File: src/rtl/adc_pkg.sv
// Shared definitions for the ADC acquisition path: FSM encoding, default
// timing for a 50 MHz system clock, and the sample width that the display
// stage also consumes.
package adc_pkg;

    typedef enum logic [1:0] {
        ST_IDLE  = 2'd0,
        ST_SETUP = 2'd1,
        ST_SHIFT = 2'd2,
        ST_CONV  = 2'd3
    } adc_state_e;

    // 50 MHz -> 1 MHz ad_clk, 2 us chip-select setup, 20 us conversion.
    localparam int ADC_CLK_DIV   = 25;
    localparam int ADC_SETUP_CYC = 100;
    localparam int ADC_CONV_CYC  = 1000;
    localparam int ADC_DATA_W    = 8;

    function automatic int max2(input int a, input int b);
        return (a > b) ? a : b;
    endfunction

endpackage

File: src/rtl/tlc549_serial_reader_tick_divider.sv
// Modulo-MOD counter with synchronous clear. tick_o is high for the single
// cycle in which the counter sits at its terminal count (and is not being
// cleared), so a consumer acting on tick_o sees one event every MOD cycles.
module tick_divider #(
    parameter int MOD = 25
) (
    input  logic clk,
    input  logic rst,
    input  logic clr_i,
    output logic tick_o
);

    localparam int W = (MOD > 1) ? $clog2(MOD) : 1;

    logic [W-1:0] cnt_q, cnt_d;

    // Next count: clear wins, otherwise wrap at MOD-1.
    always_comb begin
        cnt_d = cnt_q;
        if (clr_i) begin
            cnt_d = '0;
        end else if (cnt_q == W'(MOD - 1)) begin
            cnt_d = '0;
        end else begin
            cnt_d = cnt_q + 1'b1;
        end
    end

    // Counter register.
    always_ff @(posedge clk or posedge rst) begin
        if (rst) begin
            cnt_q <= '0;
        end else begin
            cnt_q <= cnt_d;
        end
    end

    assign tick_o = !clr_i && (cnt_q == W'(MOD - 1));

endmodule

File: src/rtl/tlc549_serial_reader.sv
// Serial reader for a TLC549-class 8-bit ADC. Drives ad_cs / ad_clk,
// shifts ad_data in MSB-first and presents each result as a parallel sample.
//
// Output handshake: sample_valid is a pure one-cycle strobe with no ready
// back-pressure; the consumer must take sample on the strobe cycle (sample
// then holds until the next strobe anyway).
module tlc549_serial_reader
    import adc_pkg::*;
#(
    parameter int CLK_DIV   = ADC_CLK_DIV,
    parameter int SETUP_CYC = ADC_SETUP_CYC,
    parameter int CONV_CYC  = ADC_CONV_CYC,
    parameter int DATA_W    = ADC_DATA_W
) (
    input  logic              clk,
    input  logic              rst,
    input  logic              en,
    input  logic              ad_data,
    output logic              ad_cs,
    output logic              ad_clk,
    output logic [DATA_W-1:0] sample,
    output logic              sample_valid,
    output logic              busy,
    output adc_state_e        state_dbg
);

    localparam int CNT_W = $clog2(max2(SETUP_CYC, CONV_CYC) + 1);
    localparam int BIT_W = $clog2(DATA_W + 1);

    adc_state_e        state_q, state_d;
    logic [CNT_W-1:0]  cnt_q, cnt_d;
    logic [BIT_W-1:0]  bit_cnt_q, bit_cnt_d;
    logic [DATA_W-1:0] shift_q, shift_d;
    logic [DATA_W-1:0] sample_q, sample_d;
    logic              ad_clk_q, ad_clk_d;
    logic              ad_cs_q, ad_cs_d;
    logic              valid_q, valid_d;
    logic              busy_q, busy_d;
    logic [1:0]        sync_q;
    logic              data_s;
    logic              half_tick;

    // ad_data is asynchronous to clk; two flops before it is used.
    always_ff @(posedge clk or posedge rst) begin
        if (rst) begin
            sync_q <= 2'b00;
        end else begin
            sync_q <= {sync_q[0], ad_data};
        end
    end

    assign data_s = sync_q[1];

    // ad_clk half-period timer; held cleared outside SHIFT so the first
    // rise lands exactly CLK_DIV cycles after SETUP ends.
    tick_divider #(
        .MOD (CLK_DIV)
    ) u_half_div (
        .clk    (clk),
        .rst    (rst),
        .clr_i  (state_q != ST_SHIFT),
        .tick_o (half_tick)
    );

    // Next-state and next-output logic for the frame sequencer.
    always_comb begin
        state_d   = state_q;
        cnt_d     = cnt_q;
        bit_cnt_d = bit_cnt_q;
        shift_d   = shift_q;
        sample_d  = sample_q;
        ad_clk_d  = ad_clk_q;
        valid_d   = 1'b0;

        unique case (state_q)
            ST_IDLE: begin
                if (en) begin
                    state_d   = ST_SETUP;
                    cnt_d     = '0;
                    bit_cnt_d = '0;
                end
            end
            ST_SETUP: begin
                if (cnt_q == CNT_W'(SETUP_CYC - 1)) begin
                    state_d = ST_SHIFT;
                    cnt_d   = '0;
                end else begin
                    cnt_d = cnt_q + 1'b1;
                end
            end
            ST_SHIFT: begin
                if (half_tick) begin
                    if (!ad_clk_q) begin
                        // Rising ad_clk: the bit the ADC put out on the last
                        // fall has had CLK_DIV cycles to pass the synchronizer.
                        ad_clk_d  = 1'b1;
                        shift_d   = {shift_q[DATA_W-2:0], data_s};
                        bit_cnt_d = bit_cnt_q + 1'b1;
                    end else begin
                        ad_clk_d = 1'b0;
                        if (bit_cnt_q == BIT_W'(DATA_W)) begin
                            state_d  = ST_CONV;
                            sample_d = shift_q;
                            valid_d  = 1'b1;
                            cnt_d    = '0;
                        end
                    end
                end
            end
            ST_CONV: begin
                if (cnt_q == CNT_W'(CONV_CYC - 1)) begin
                    cnt_d     = '0;
                    bit_cnt_d = '0;
                    state_d   = en ? ST_SETUP : ST_IDLE;
                end else begin
                    cnt_d = cnt_q + 1'b1;
                end
            end
            default: begin
                state_d = ST_IDLE;
            end
        endcase

        // Chip select follows the state being entered, so it moves on the
        // same edge as the transition.
        ad_cs_d = (state_d == ST_IDLE) || (state_d == ST_CONV);
        busy_d  = (state_d != ST_IDLE);
    end

    // State, counters and registered outputs; reset aborts any frame.
    always_ff @(posedge clk or posedge rst) begin
        if (rst) begin
            state_q   <= ST_IDLE;
            cnt_q     <= '0;
            bit_cnt_q <= '0;
            shift_q   <= '0;
            sample_q  <= '0;
            ad_clk_q  <= 1'b0;
            ad_cs_q   <= 1'b1;
            valid_q   <= 1'b0;
            busy_q    <= 1'b0;
        end else begin
            state_q   <= state_d;
            cnt_q     <= cnt_d;
            bit_cnt_q <= bit_cnt_d;
            shift_q   <= shift_d;
            sample_q  <= sample_d;
            ad_clk_q  <= ad_clk_d;
            ad_cs_q   <= ad_cs_d;
            valid_q   <= valid_d;
            busy_q    <= busy_d;
        end
    end

    assign ad_cs        = ad_cs_q;
    assign ad_clk       = ad_clk_q;
    assign sample       = sample_q;
    assign sample_valid = valid_q;
    assign busy         = busy_q;
    assign state_dbg    = state_q;

endmodule
File: config.mk
export PLATFORM = ihp-sg13g2
export DESIGN_NAME = tlc549_serial_reader
export DESIGN_NICKNAME = d
export VERILOG_FILES = /design/src/rtl/adc_pkg.sv /design/src/rtl/tlc549_serial_reader_tick_divider.sv /design/src/rtl/tlc549_serial_reader.sv
export SDC_FILE = /design/constraint.sdc
export NUM_CORES = 1
export LEC_CHECK = 0
export BUFFER_PORTS_ARGS = -buffer_cell sg13g2_buf_1
export CAP_MARGIN = 0
export CORE_ASPECT_RATIO = 1.4
export CORE_MARGIN = 20
export CORE_UTILIZATION = 40
export CTS_CLUSTER_DIAMETER = 150
export DETAILED_ROUTE_END_ITERATION = 10
export PLACE_DENSITY_LB_ADDON = 0.3
export SYNTH_ARGS = -nofsm -noshare
export SYNTH_HDL_FRONTEND = slang
export SYNTH_SLANG_ARGS = --single-unit
File: constraint.sdc
create_clock -name clk -period 2.5 [get_ports clk]
set_clock_uncertainty 0.05 [all_clocks]
set_input_delay 0 -clock clk [delete_from_list [all_inputs] [get_ports clk]]
set_output_delay 0 -clock clk [all_outputs]
set_load 0.005 [all_outputs]
==> summary.md, run 1 <==
| Metric | Value |
|---|---|
| Status | `completed` |
| Critical R2R Launch | `state_dbg[0]` |
| RSZ-0062 raised after global routing | `no` |
| CP most frequent cell | `buf_1` |
| Arrival time worst endpoint | `1.54 ns` |
| CORE AREA | `8840 µm²` |
| Worst setup EP type | `flip-flop` |
| Crit Path Max Fanout | `8` |
| Crit-path leading delay family | `buffers and inverters` |
| Critical-path top delay cell | `nor4_2` |
| R2r endpoint | `shift_q[3]` |
| Drt drc | `0` |
| DP Worst Slack | `1.03 ns` |
| Drt initial violations | `55` |
| Dominant synthesized flop cell | `dfrbpq_1` |
| Final design instance area without fill | `4040 µm²` |
| Syn_area_per_cell | `19.3 µm²` |
| IO Pins | `18` |
| Hold_buf cts | `2` |
| Cell Area, Synth | `3690 µm²` |
| Tcrit/Tclk final | `59.2%` |
| Postcts setup bufs | `0` |
| Routed wire per std cell | `23.0 µm` |
| Remaining Overflow, GRT | `0` |
| CP Depth | `5` |
| Antenna Violating Nets Remaining | `0` |
| Port Buf Inserts | `17` |
| R2R setup slack | `1.02 ns` |
| Worst EP required | `2.56 ns` |
| PD cells | `297 nW/µm²` |
| Largest net degree at the start of global routing | `9` |
| Cts repair resizes | `0` |
| Leak Pwr | `318 nW` |
| # diodes | `0` |
| Endpoints failing hold | `0` |
| DR vias | `1445` |
| Crit path largest cell delay | `0.30 ns` |
| Fin crit period | `1.48 ns` |
| Crit Path Category | `flip-flop to flip-flop` |
| Reg2Reg Depth | `5` |
| Total clock sinks | `43` |
| Min Hold Slack | `0.0835 ns` |
| Post-Syn Nets | `195` |
| Post-DP HPWL | `4.09 mm` |
| Worst min path class | `input port to async pin` |
| Area growth, synth to finish | `9.39%` |
| Worst Tran Pin Value | `0.381 ns` |
| Die Ht | `154 µm` |
| Initial Util | `41.8%` |
| Fin nets | `235` |
| Count of final max-slew check failures | `0` |
| CTS tree | `built` |
| Inst Count DP | `218` |
| Vias in the first global route | `1465` |
| Area of placed instances | `3850 µm²` |
| Netlist cell types | `30` |
| Cells after Synth | `191` |
| Type of origin of the critical path | `flip-flop` |
| CP bufs+invs | `2` |
| Final worst slack | `1.02 ns` |
| Clock latency on the worst-skew pair | `0.23 ns` |
| Synth warnings | `1` |
| Clock buffer depth | `2` |
| CP endpoint | `shift_q[3]` |
| GPL Wtd Cong | `0.461` |
| Final std cells w/o fill | `234` |
| Via-to-Cell Ratio | `6.18` |
| Tapcells | `0` |
| First-pass GRT wire length | `8.84 mm` |
| Initial antenna violation count | `0` |
| Synth Register Bits | `43` |
| Max_cap viols | `0` |
| Final wirelength | `5.39 mm` |
| VDD IR max | `0.00128 V` |
| Root Driver | `buf_4` |
| Critical Path Source | `state_dbg[0]` |
| # rows | `29` |
| Max_slew headroom | `84.8%` |
| DIE AREA | `18600 µm²` |
| Layout cell share with drive strength beyond 1 | `5.98%` |
| Final setup vio count | `0` |
| CTS buffer count | `9` |
| First drt pass iteration count | `4` |
| CP Cell Sequence | `nand2b_2 > buf_1 > nor4_2 > buf_1 > mux2_1` |
| Die width | `121 µm` |
| Sequential fraction of the synthesis area | `57.1%` |
| Worst-path clk slew | `0.05 ns` |
| Fmax achieved | `676 MHz` |
| Clock H-tree levels | `3` |
| GRT Overall Usage | `4.38%` |
| Total Neg Setup Slack | `0 ns` |
| Max-fanout violation count | `0` |
[kinds of logic (layout without fill, tap and decap cells)]
logic type / count (synthesis) / after routing / share of synthesized area [%]
mux: 17 / 17 / 8.35
simple gates: 76 / 76 / 19.6
xor+xnor: 5 / 5 / 1.97
buf+inv: 15 / 58 / 3.54
compound gates: 35 / 35 / 9.53
flops: 43 / 43 / 57.1
[registers in the layout (all words and copies together), names as in the netlist]
name and flops:
ad_cs 1, ad_clk 1, shift_q 8, sync_q 2
u_half_div.cnt_q 5, cnt_q 10, sample 8, busy 1
state_dbg 2, bit_cnt_q 4, sample_valid 1
[worst register-to-register path, stage by stage (launching register included)]
cell,delay (ns)
dfrbpq_1,0.21
nand2b_2,0.13
buf_1,0.17
nor4_2,0.30
buf_1,0.28
mux2_1,0.21
[how the worst min path moves through the flow]
stage | from | end | slack [ns] | cells past startpoint
finish | rst | cnt_q[6] | 0.08 | 2
global route | rst | cnt_q[6] | 0.09 | 2
CTS | rst | cnt_q[6] | 0.08 | 2
detailed placement | ad_data | sync_q[0] | 0.03 | 1
global placement | ad_data | sync_q[0] | 0.03 | 1
floorplan | ad_data | sync_q[0] | -0.02 | 0
[through the flow]
stage,util [%],total power [mW]
final,45.7,1.20
after global routing,45.7,1.24
after CTS,45.7,1.21
after detailed placement,43.5,0.922
after global placement,43.5,0.922
after floorplan,-,0.916
[power breakdown]
group	internal (mW)	switching (mW)
clock network	0.138	0.150
logic	0.00432	0.00976
registers	0.898	0.000151
total	1.04	0.160
[final cells by class]
cell class	count	area (µm²)
fillers	519	4800
flip-flops and latches	43	2110
multi-input cells	133	1460
repair buffers	34	265
clock buffers	9	131
inverters	10	54.4
clock inverters	5	27.2
[layer usage]
metal	share of wire, %	track usage [%]	up-vias	wire length, µm
Metal3	42	6.45	20	2260
Metal5	0	0	-	0
Metal1	-	-	792	-
Metal4	2.6	0	0	140
Metal2	56	11.6	633	3000
[synth_stat cells (6+ instances only)]
library cell  count  area [µm²]
dfrbpq_1         43        2110
o21ai_1          18         163
mux2_1           17         308
nand2_1          17         123
nor2_1           12        87.1
inv_1            10        54.4
nand3_1           9        81.6
a21oi_1           8        72.6
a21o_1            6        76.2
nor3_1            6        54.4
[cells in the final DEF (no fill, tap or decap)]
cell type	count
nor4_2	2
a21o_1	6
nor2_1	12
nand3_1	9
nor4_1	2
or3_1	3
a21oi_2	1
a21oi_1	8
xnor2_1	3
and2_1	4
a221oi_1	1
dfrbpq_1	43
dlygate4sd3_1	2
nand4_1	4
mux2_1	17
and4_1	2
xor2_1	2
nand2_1	17
nand3b_1	4
nand2b_2	1
buf_4	9
nand2b_1	4
or2_1	4
nor3_2	1
nor2b_1	1
nor3_1	6
o21ai_1	18
buf_1	32
inv_1	15
a22oi_1	1
Power figures use the tool's default switching activity.
==> run 2, diff against run 1 <==
--- a/config.mk
+++ b/config.mk
@@ -5,6 +5,7 @@
 export SDC_FILE = /design/constraint.sdc
 export NUM_CORES = 1
 export LEC_CHECK = 0
+export ABC_AREA = 1
 export BUFFER_PORTS_ARGS = -buffer_cell sg13g2_buf_1
 export CAP_MARGIN = 0
 export CORE_ASPECT_RATIO = 1.4
==> constraint.sdc (replaced) <==
create_clock -name clk -period 1.41 [get_ports clk]
set_clock_uncertainty 0.05 [all_clocks]
set_input_delay 0 -clock clk [delete_from_list [all_inputs] [get_ports clk]]
set_output_delay 0 -clock clk [all_outputs]
set_load 0.005 [all_outputs]
==> summary.md, run 2 <==
| Metric | Value |
|---|---|
| Status | `completed` |
| Sequential fraction of the synthesis area | `59.1% (+2.0 points)` |
| Remaining Overflow, GRT | `0 (unchanged)` |
| IO Pins | `18 (unchanged)` |
| Max_cap viols | `0 (unchanged)` |
| Post-Syn Nets | `227 (+16%)` |
| WL Metal3 | `2.28 mm (+0.89%)` |
| Final std cells w/o fill | `271 (+16%)` |
| CP Cell Sequence | `nand2_1 > nor4_1 > nand2_1 > nand2_1 > nand2_1 > nor2_1 > nor2_1 > nor2_1` |
| Post-DP HPWL | `4.18 mm (+2.2%)` |
| Area growth, synth to finish | `12.0%` |
| Clock buffer depth | `2 (unchanged)` |
| Clock H-tree levels | `3 (unchanged)` |
| Largest register FFs | `10 (unchanged)` |
| Critical-path top delay cell | `nor4_1` |
| Crit path largest cell delay | `0.28 ns (-0.02 ns)` |
| Routed wl Metal4 | `176 µm (+26%)` |
| Initial antenna violation count | `0 (unchanged)` |
| Routed wire per std cell | `20.4 µm (-11%)` |
| Cell with the most instances after synthesis | `nand2_1` |
| GPL Wtd Cong | `0.479 (+3.9%)` |
| CTS tree | `built` |
| Cell Area, Synth | `3570 µm² (-3.4%)` |
| Count of final max-slew check failures | `0 (unchanged)` |
| Synth warnings | `1 (unchanged)` |
| Largest net degree at the start of global routing | `9 (unchanged)` |
| # diodes | `0 (unchanged)` |
| Synth Register Bits | `43 (unchanged)` |
| Vias in the first global route | `1536 (+4.8%)` |
| Tapcells | `0 (unchanged)` |
| Register Area | `2110 µm² (unchanged)` |
| Worst Tran Pin Value | `0.324 ns (-0.0566 ns)` |
| DIE AREA | `18200 µm² (-2.4%)` |
| CORE AREA | `8380 µm² (-5.2%)` |
| Most frequent cells in the layout | `nand2_1 (53), dfrbpq_1 (43), inv_1 (36)` |
| Via-to-Cell Ratio | `5.69 (-7.8%)` |
| Netlist cell types | `24 (-20%)` |
| Final setup vio count | `0 (unchanged)` |
| Yosys top cell area share | `59.1% (+2.0 points)` |
| Hold Path Depth | `5` |
| CTS buffer count | `9 (unchanged)` |
| Hold endpoint | `state_dbg[0]` |
| Worst EP required | `1.46 ns (-1.10 ns)` |
| Commonest non-fill, non-tap cell in the layout | `nand2_1` |
| Hold_sp | `en` |
| Syn_area_per_cell | `16.0 µm² (-17%)` |
| Worst min path class | `input port to flip-flop` |
| VDD IR max | `0.00643 V (+400%)` |
| R2R setup slack | `0.13 ns (-0.89 ns)` |
| # rows | `28 (-3.4%)` |
| Max_slew headroom | `87.1% (+2.3 points)` |
| Multi-input logic area | `1260 µm² (-13%)` |
| RSZ-0062 raised after global routing | `no` |
| Inst Count DP | `252 (+16%)` |
| Dominant synthesized flop cell | `dfrbpq_1` |
| Worst setup EP type | `flip-flop` |
| First drt pass iteration count | `4 (unchanged)` |
| GRT Overall Usage | `4.50% (+0.12 points)` |
| DR vias | `1543 (+6.8%)` |
| Die Ht | `152 µm (-1.3%)` |
| Leak Pwr | `283 nW (-11%)` |
| PD cells | `541 nW/µm² (+82%)` |
| Fillers | `520 (+0.19%)` |
| Cells after Synth | `223 (+17%)` |
| Biggest register | `cnt_q` |
| Fin nets | `272 (+16%)` |
| First-pass GRT wire length | `8.91 mm (+0.81%)` |
| Critical R2R Launch | `cnt_q[1]` |
| Post-synth top cells | `nand2_1 (53), dfrbpq_1 (43), inv_1 (31)` |
| Endpoints failing hold | `0 (unchanged)` |
| Total Neg Setup Slack | `0 ns (unchanged)` |
| Antenna Violating Nets Remaining | `0 (unchanged)` |
| Synth area leaders | `dfrbpq_1 (59%), nand2_1 (11%), o21ai_1 (6.6%)` |
| Type of origin of the critical path | `flip-flop` |
| Fin crit period | `1.28 ns (-0.198 ns)` |
| Layout cell share with drive strength beyond 1 | `7.01% (+1.0 points)` |
| Crit Path Category | `flip-flop to flip-flop` |
| Root Driver | `buf_4` |
| Crit Path Max Fanout | `4 (-4)` |
| Initial Util | `42.5% (+0.76 points)` |
| Port Buf Inserts | `17 (unchanged)` |
| CP most frequent cell | `nand2_1` |
| Drt drc | `0 (unchanged)` |
| Drt initial violations | `53 (-3.6%)` |
| Final wirelength | `5.54 mm (+2.6%)` |
| R2r endpoint | `ad_cs` |
| Tcrit/Tclk final | `90.9% (+32 points)` |
| WL Metal2 | `3.08 mm (+2.8%)` |
| Fmax achieved | `780 MHz (+15%)` |
| Reg2Reg Depth | `8 (+3)` |
| Die width | `120 µm (-1.2%)` |
| Area leader, netlist | `dfrbpq_1` |
| Clock latency on the worst-skew pair | `0.22 ns (about the same)` |
| Arrival time worst endpoint | `1.34 ns (-0.20 ns)` |
| Worst-path clk slew | `0.05 ns (about the same)` |
| Total clock sinks | `43 (unchanged)` |
| Max-fanout violation count | `0 (unchanged)` |
[run 2: metal layers]
layer / GRT usage (%) / up-vias / part of all wire [%]
Metal5: 0 / - / 0
Metal4: 0 / 0 / 3.2
Metal2: 11.8 / 676 / 56
Metal1: - / 844 / -
Metal3: 6.70 / 23 / 41
[run 2: metrics by stage]
step	hold WS (ns)	setup WS, ns	total power, mW	area (µm²)	util, %
floorplan	-0.0178	0.273	1.66	3570	-
CTS	0.0955	0.0992	2.18	3970	47.4
detailed placement	0.0395	0.115	1.67	3780	45.1
global route	0.139	0.00220	2.23	3990	47.6
global placement	0.0356	0.131	1.66	3780	45.1
finish	0.0995	0.128	2.16	3990	47.6
[run 2: area by class of cell]
class | instances | area share [%]
multi-input cells | 145 | 31.6
clock buffers | 9 | 3.27
repair buffers | 36 | 7.13
clock inverters | 5 | 0.682
flip-flops and latches | 43 | 52.7
inverters | 33 | 4.59
[run 2: cells by family after synthesis]
logic type / synth area share [%]
AO/OA/AOI/OAI: 9.06
XOR/XNOR: 2.04
buffers and inverters: 5.55
flip-flops: 59.1
multiplexers: 0.509
AND/OR/NAND/NOR: 23.8
[run 2: power breakdown]
group	switching (mW)	total [mW]	internal, mW
combinational	0.0189	0.0268	0.00790
sequential	0.000415	1.62	1.62
clock	0.267	0.512	0.245
total	0.286	2.16	1.87
[run 2: worst max-delay path: cells and delay by family, from the launching register on]
family        cells  cell delay (ns)
simple gates      8             0.88
flops             1             0.22
[run 2: repair_timing]
item                       in CTS  in global routing
setup endpoints to repair       0                  4
gates resized for setup         0                  0
hold endpoints to repair        3                  0
hold buffers                    2                  0
setup buffers                   0                  3
[run 2: how the worst max path moves through the flow]
stage	from	to	slack, ns	cells past startpoint
final	cnt_q[1]	ad_cs	0.13	8
after global routing	cnt_q[0]	ad_cs	0.002	8
after CTS	cnt_q[1]	bit_cnt_q[1]	0.1	7
after detailed placement	cnt_q[1]	bit_cnt_q[1]	0.12	7
after global placement	cnt_q[0]	ad_cs	0.13	8
after floorplan	state_dbg[0]	cnt_q[0]	0.27	6
==> run 3, diff against run 2 <==
--- a/config.mk
+++ b/config.mk
@@ -6,13 +6,14 @@
 export NUM_CORES = 1
 export LEC_CHECK = 0
 export ABC_AREA = 1
-export BUFFER_PORTS_ARGS = -buffer_cell sg13g2_buf_1
 export CAP_MARGIN = 0
 export CORE_ASPECT_RATIO = 1.4
 export CORE_MARGIN = 20
 export CORE_UTILIZATION = 40
 export CTS_CLUSTER_DIAMETER = 150
 export DETAILED_ROUTE_END_ITERATION = 10
+export DONT_BUFFER_PORTS = 1
+export GPL_TIMING_DRIVEN = 0
 export PLACE_DENSITY_LB_ADDON = 0.3
 export SYNTH_ARGS = -nofsm -noshare
 export SYNTH_HDL_FRONTEND = slang
==> summary.md, run 3 (same netlist as run 2, synthesis figures left out) <==
| Metric | Value |
|---|---|
| Count of final max-slew check failures | `0 (unchanged)` |
| Biggest register | `cnt_q` |
| Total clock sinks | `43 (unchanged)` |
| Worst Tran Pin Value | `0.249 ns (-0.0753 ns)` |
| Drt drc | `0 (unchanged)` |
| Worst-path clk slew | `0.05 ns (about the same)` |
| Routed wire per std cell | `20.9 µm (+2.6%)` |
| Initial Util | `42.5% (unchanged)` |
| CTS tree | `built` |
| # diodes | `0 (unchanged)` |
| GPL Wtd Cong | `0.472 (-1.5%)` |
| Worst min path class | `input port to flip-flop` |
| First-pass GRT wire length | `8.87 mm (-0.48%)` |
| Remaining Overflow, GRT | `0 (unchanged)` |
| Max_cap viols | `0 (unchanged)` |
| Most frequent cells in the layout | `nand2_1 (52), dfrbpq_1 (41), inv_1 (36)` |
| CP most frequent cell | `nand2_1` |
| Commonest non-fill, non-tap cell in the layout | `nand2_1` |
| DIE AREA | `18200 µm² (unchanged)` |
| Worst setup EP type | `flip-flop` |
| Final wirelength | `5.36 mm (-3.1%)` |
| Status | `completed` |
| Arrival time worst endpoint | `1.34 ns (about the same)` |
| Die width | `120 µm (unchanged)` |
| Endpoints failing hold | `0 (unchanged)` |
| Final setup vio count | `0 (unchanged)` |
| Layout cell share with drive strength beyond 1 | `8.59% (+1.6 points)` |
| IO Pins | `18 (unchanged)` |
| Fin crit period | `1.28 ns (+0.00134 ns)` |
| WL Metal3 | `2.31 mm (+1.5%)` |
| GRT Overall Usage | `4.45% (-0.051 points)` |
| Clock buffer depth | `2 (unchanged)` |
| Area of placed instances | `3640 µm² (-3.7%)` |
| Tapcells | `0 (unchanged)` |
| CTS buffer count | `9 (unchanged)` |
| First drt pass iteration count | `4 (unchanged)` |
| Fin nets | `257 (-5.5%)` |
| PD cells | `554 nW/µm² (+2.5%)` |
| Leak Pwr | `295 nW (+4.2%)` |
| Area growth, synth to finish | `9.41%` |
| DR vias | `1492 (-3.3%)` |
| Crit-path leading delay family | `simple AND/OR/NAND/NOR gates` |
| Critical-path top delay cell | `dfrbpq_1` |
| VDD IR max | `0.00423 V (-34%)` |
| Largest register FFs | `10 (unchanged)` |
| Tcrit/Tclk final | `91.0% (+0.095 points)` |
| Crit Path Category | `flip-flop to flip-flop` |
| Root Driver | `buf_4` |
| CP bufs+invs | `1 (+1)` |
| WL Metal2 | `2.94 mm (-4.7%)` |
| Largest net degree at the start of global routing | `10 (+1)` |
| Clock latency on the worst-skew pair | `0.23 ns (about the same)` |
| Crit Path Max Fanout | `6 (+2)` |
| Final design instance area without fill | `3900 µm² (-2.3%)` |
| Drt initial violations | `36 (-32%)` |
| DP Worst Slack | `-0.115 ns (-0.230 ns)` |
| Max-fanout violation count | `0 (unchanged)` |
| Vias in the first global route | `1487 (-3.2%)` |
| CORE AREA | `8380 µm² (unchanged)` |
| # rows | `28 (unchanged)` |
| Port Buf Inserts | `0 (-17)` |
| Type of origin of the critical path | `flip-flop` |
| Initial antenna violation count | `0 (unchanged)` |
| Antenna Violating Nets Remaining | `0 (unchanged)` |
| Total Power | `2.16 mW (about the same)` |
| Post-DP HPWL | `3.96 mm (-5.4%)` |
| Fmax achieved | `779 MHz (-0.10%)` |
| CP Cell Sequence | `nand2_1 > nor3_1 > nand2_1 > a21oi_1 > nand3_1 > buf_2 > nand2_1 > nand2_1` |
| Routed wl Metal4 | `115 µm (-35%)` |
| Die Ht | `152 µm (unchanged)` |
| Clock H-tree levels | `3 (unchanged)` |
| Max_slew headroom | `90.1% (+3.0 points)` |
| Via-to-Cell Ratio | `5.83 (+2.4%)` |
| Crit path largest cell delay | `0.24 ns (-0.04 ns)` |
| Worst EP required | `1.47 ns (about the same)` |
| RSZ-0062 raised after global routing | `no` |
| Final worst slack | `0.127 ns (-0.00134 ns)` |
==> run 3: cell types whose count changed in the layout (fill, tap and decap cells not counted), sizes merged <==
cell         previous run  this run
buf                    43        27
dlygate4sd3             2         3
==> run 3: metrics by stage <==
step / cells / hold WS [ns] / TNS, ns / util, %
final: 256 / 0.0559 / 0 / 46.5
after global routing: 256 / 0.0360 / 0 / 46.5
after CTS: 255 / 0.0338 / 0 / 46.4
after detailed placement: 233 / -0.0176 / -0.899 / 43.4
after global placement: 223 / -0.0176 / -0.426 / 42.5
after floorplan: 223 / -0.0178 / 0 / -
==> run 3: repair_timing <==
action                                  4_1_cts  5_1_grt
resized for setup                             3        1
hold buffers                                  3        0
endpoints found under the hold margin         3        0
pin swaps                                     4        1
endpoints found under the setup margin       16        5
setup buffers                                 5        1
gates cloned                                  0        0
==> run 3: final timing paths <==
kind                       slack (ns)  cells past startpoint      start                  end
hold reg to reg                  0.15                      0  sync_q[0]            sync_q[1]
setup reg to reg                 0.13                      8   cnt_q[7]         bit_cnt_q[1]
setup / recovery                 0.13                      8   cnt_q[7]         bit_cnt_q[1]
hold / removal                   0.06                      4         en             cnt_q[3]
min in group asynchronous        0.37                      3        rst  u_half_div.cnt_q[2]
max in group asynchronous        0.38                      5        rst                ad_cs
==> run 3: per-layer routing <==
metal	part of all wire, %	global-route usage [%]	vias up
Metal5	0	0	-
Metal4	2.1	0	0
Metal3	43	6.92	28
Metal2	55	11.3	652
Metal1	-	-	812
==> run 3: worst register-to-register path, delay by kind of cell (launching register included) <==
kind                   cells  stage delay (ns)
AO/OA/AOI/OAI              1             0.22
buffers and inverters      1             0.11
flip-flops                 1             0.24
AND/OR/NAND/NOR            6             0.56
==> run 3: report_power, final <==
group	switching [mW]	internal [mW]
registers	0.000303	1.62
logic	0.0190	0.00801
clock network	0.268	0.245
total	0.287	1.87
==> run 3: area by class of cell <==
cell class / instances / area [µm²]
inverter: 33 / 183
buffer: 2 / 14.5
clock inverter: 5 / 27.2
fill: 506 / 4480
multi-input combinational: 145 / 1260
clock buffer: 9 / 131
timing repair buffer: 19 / 171
sequential: 43 / 2110
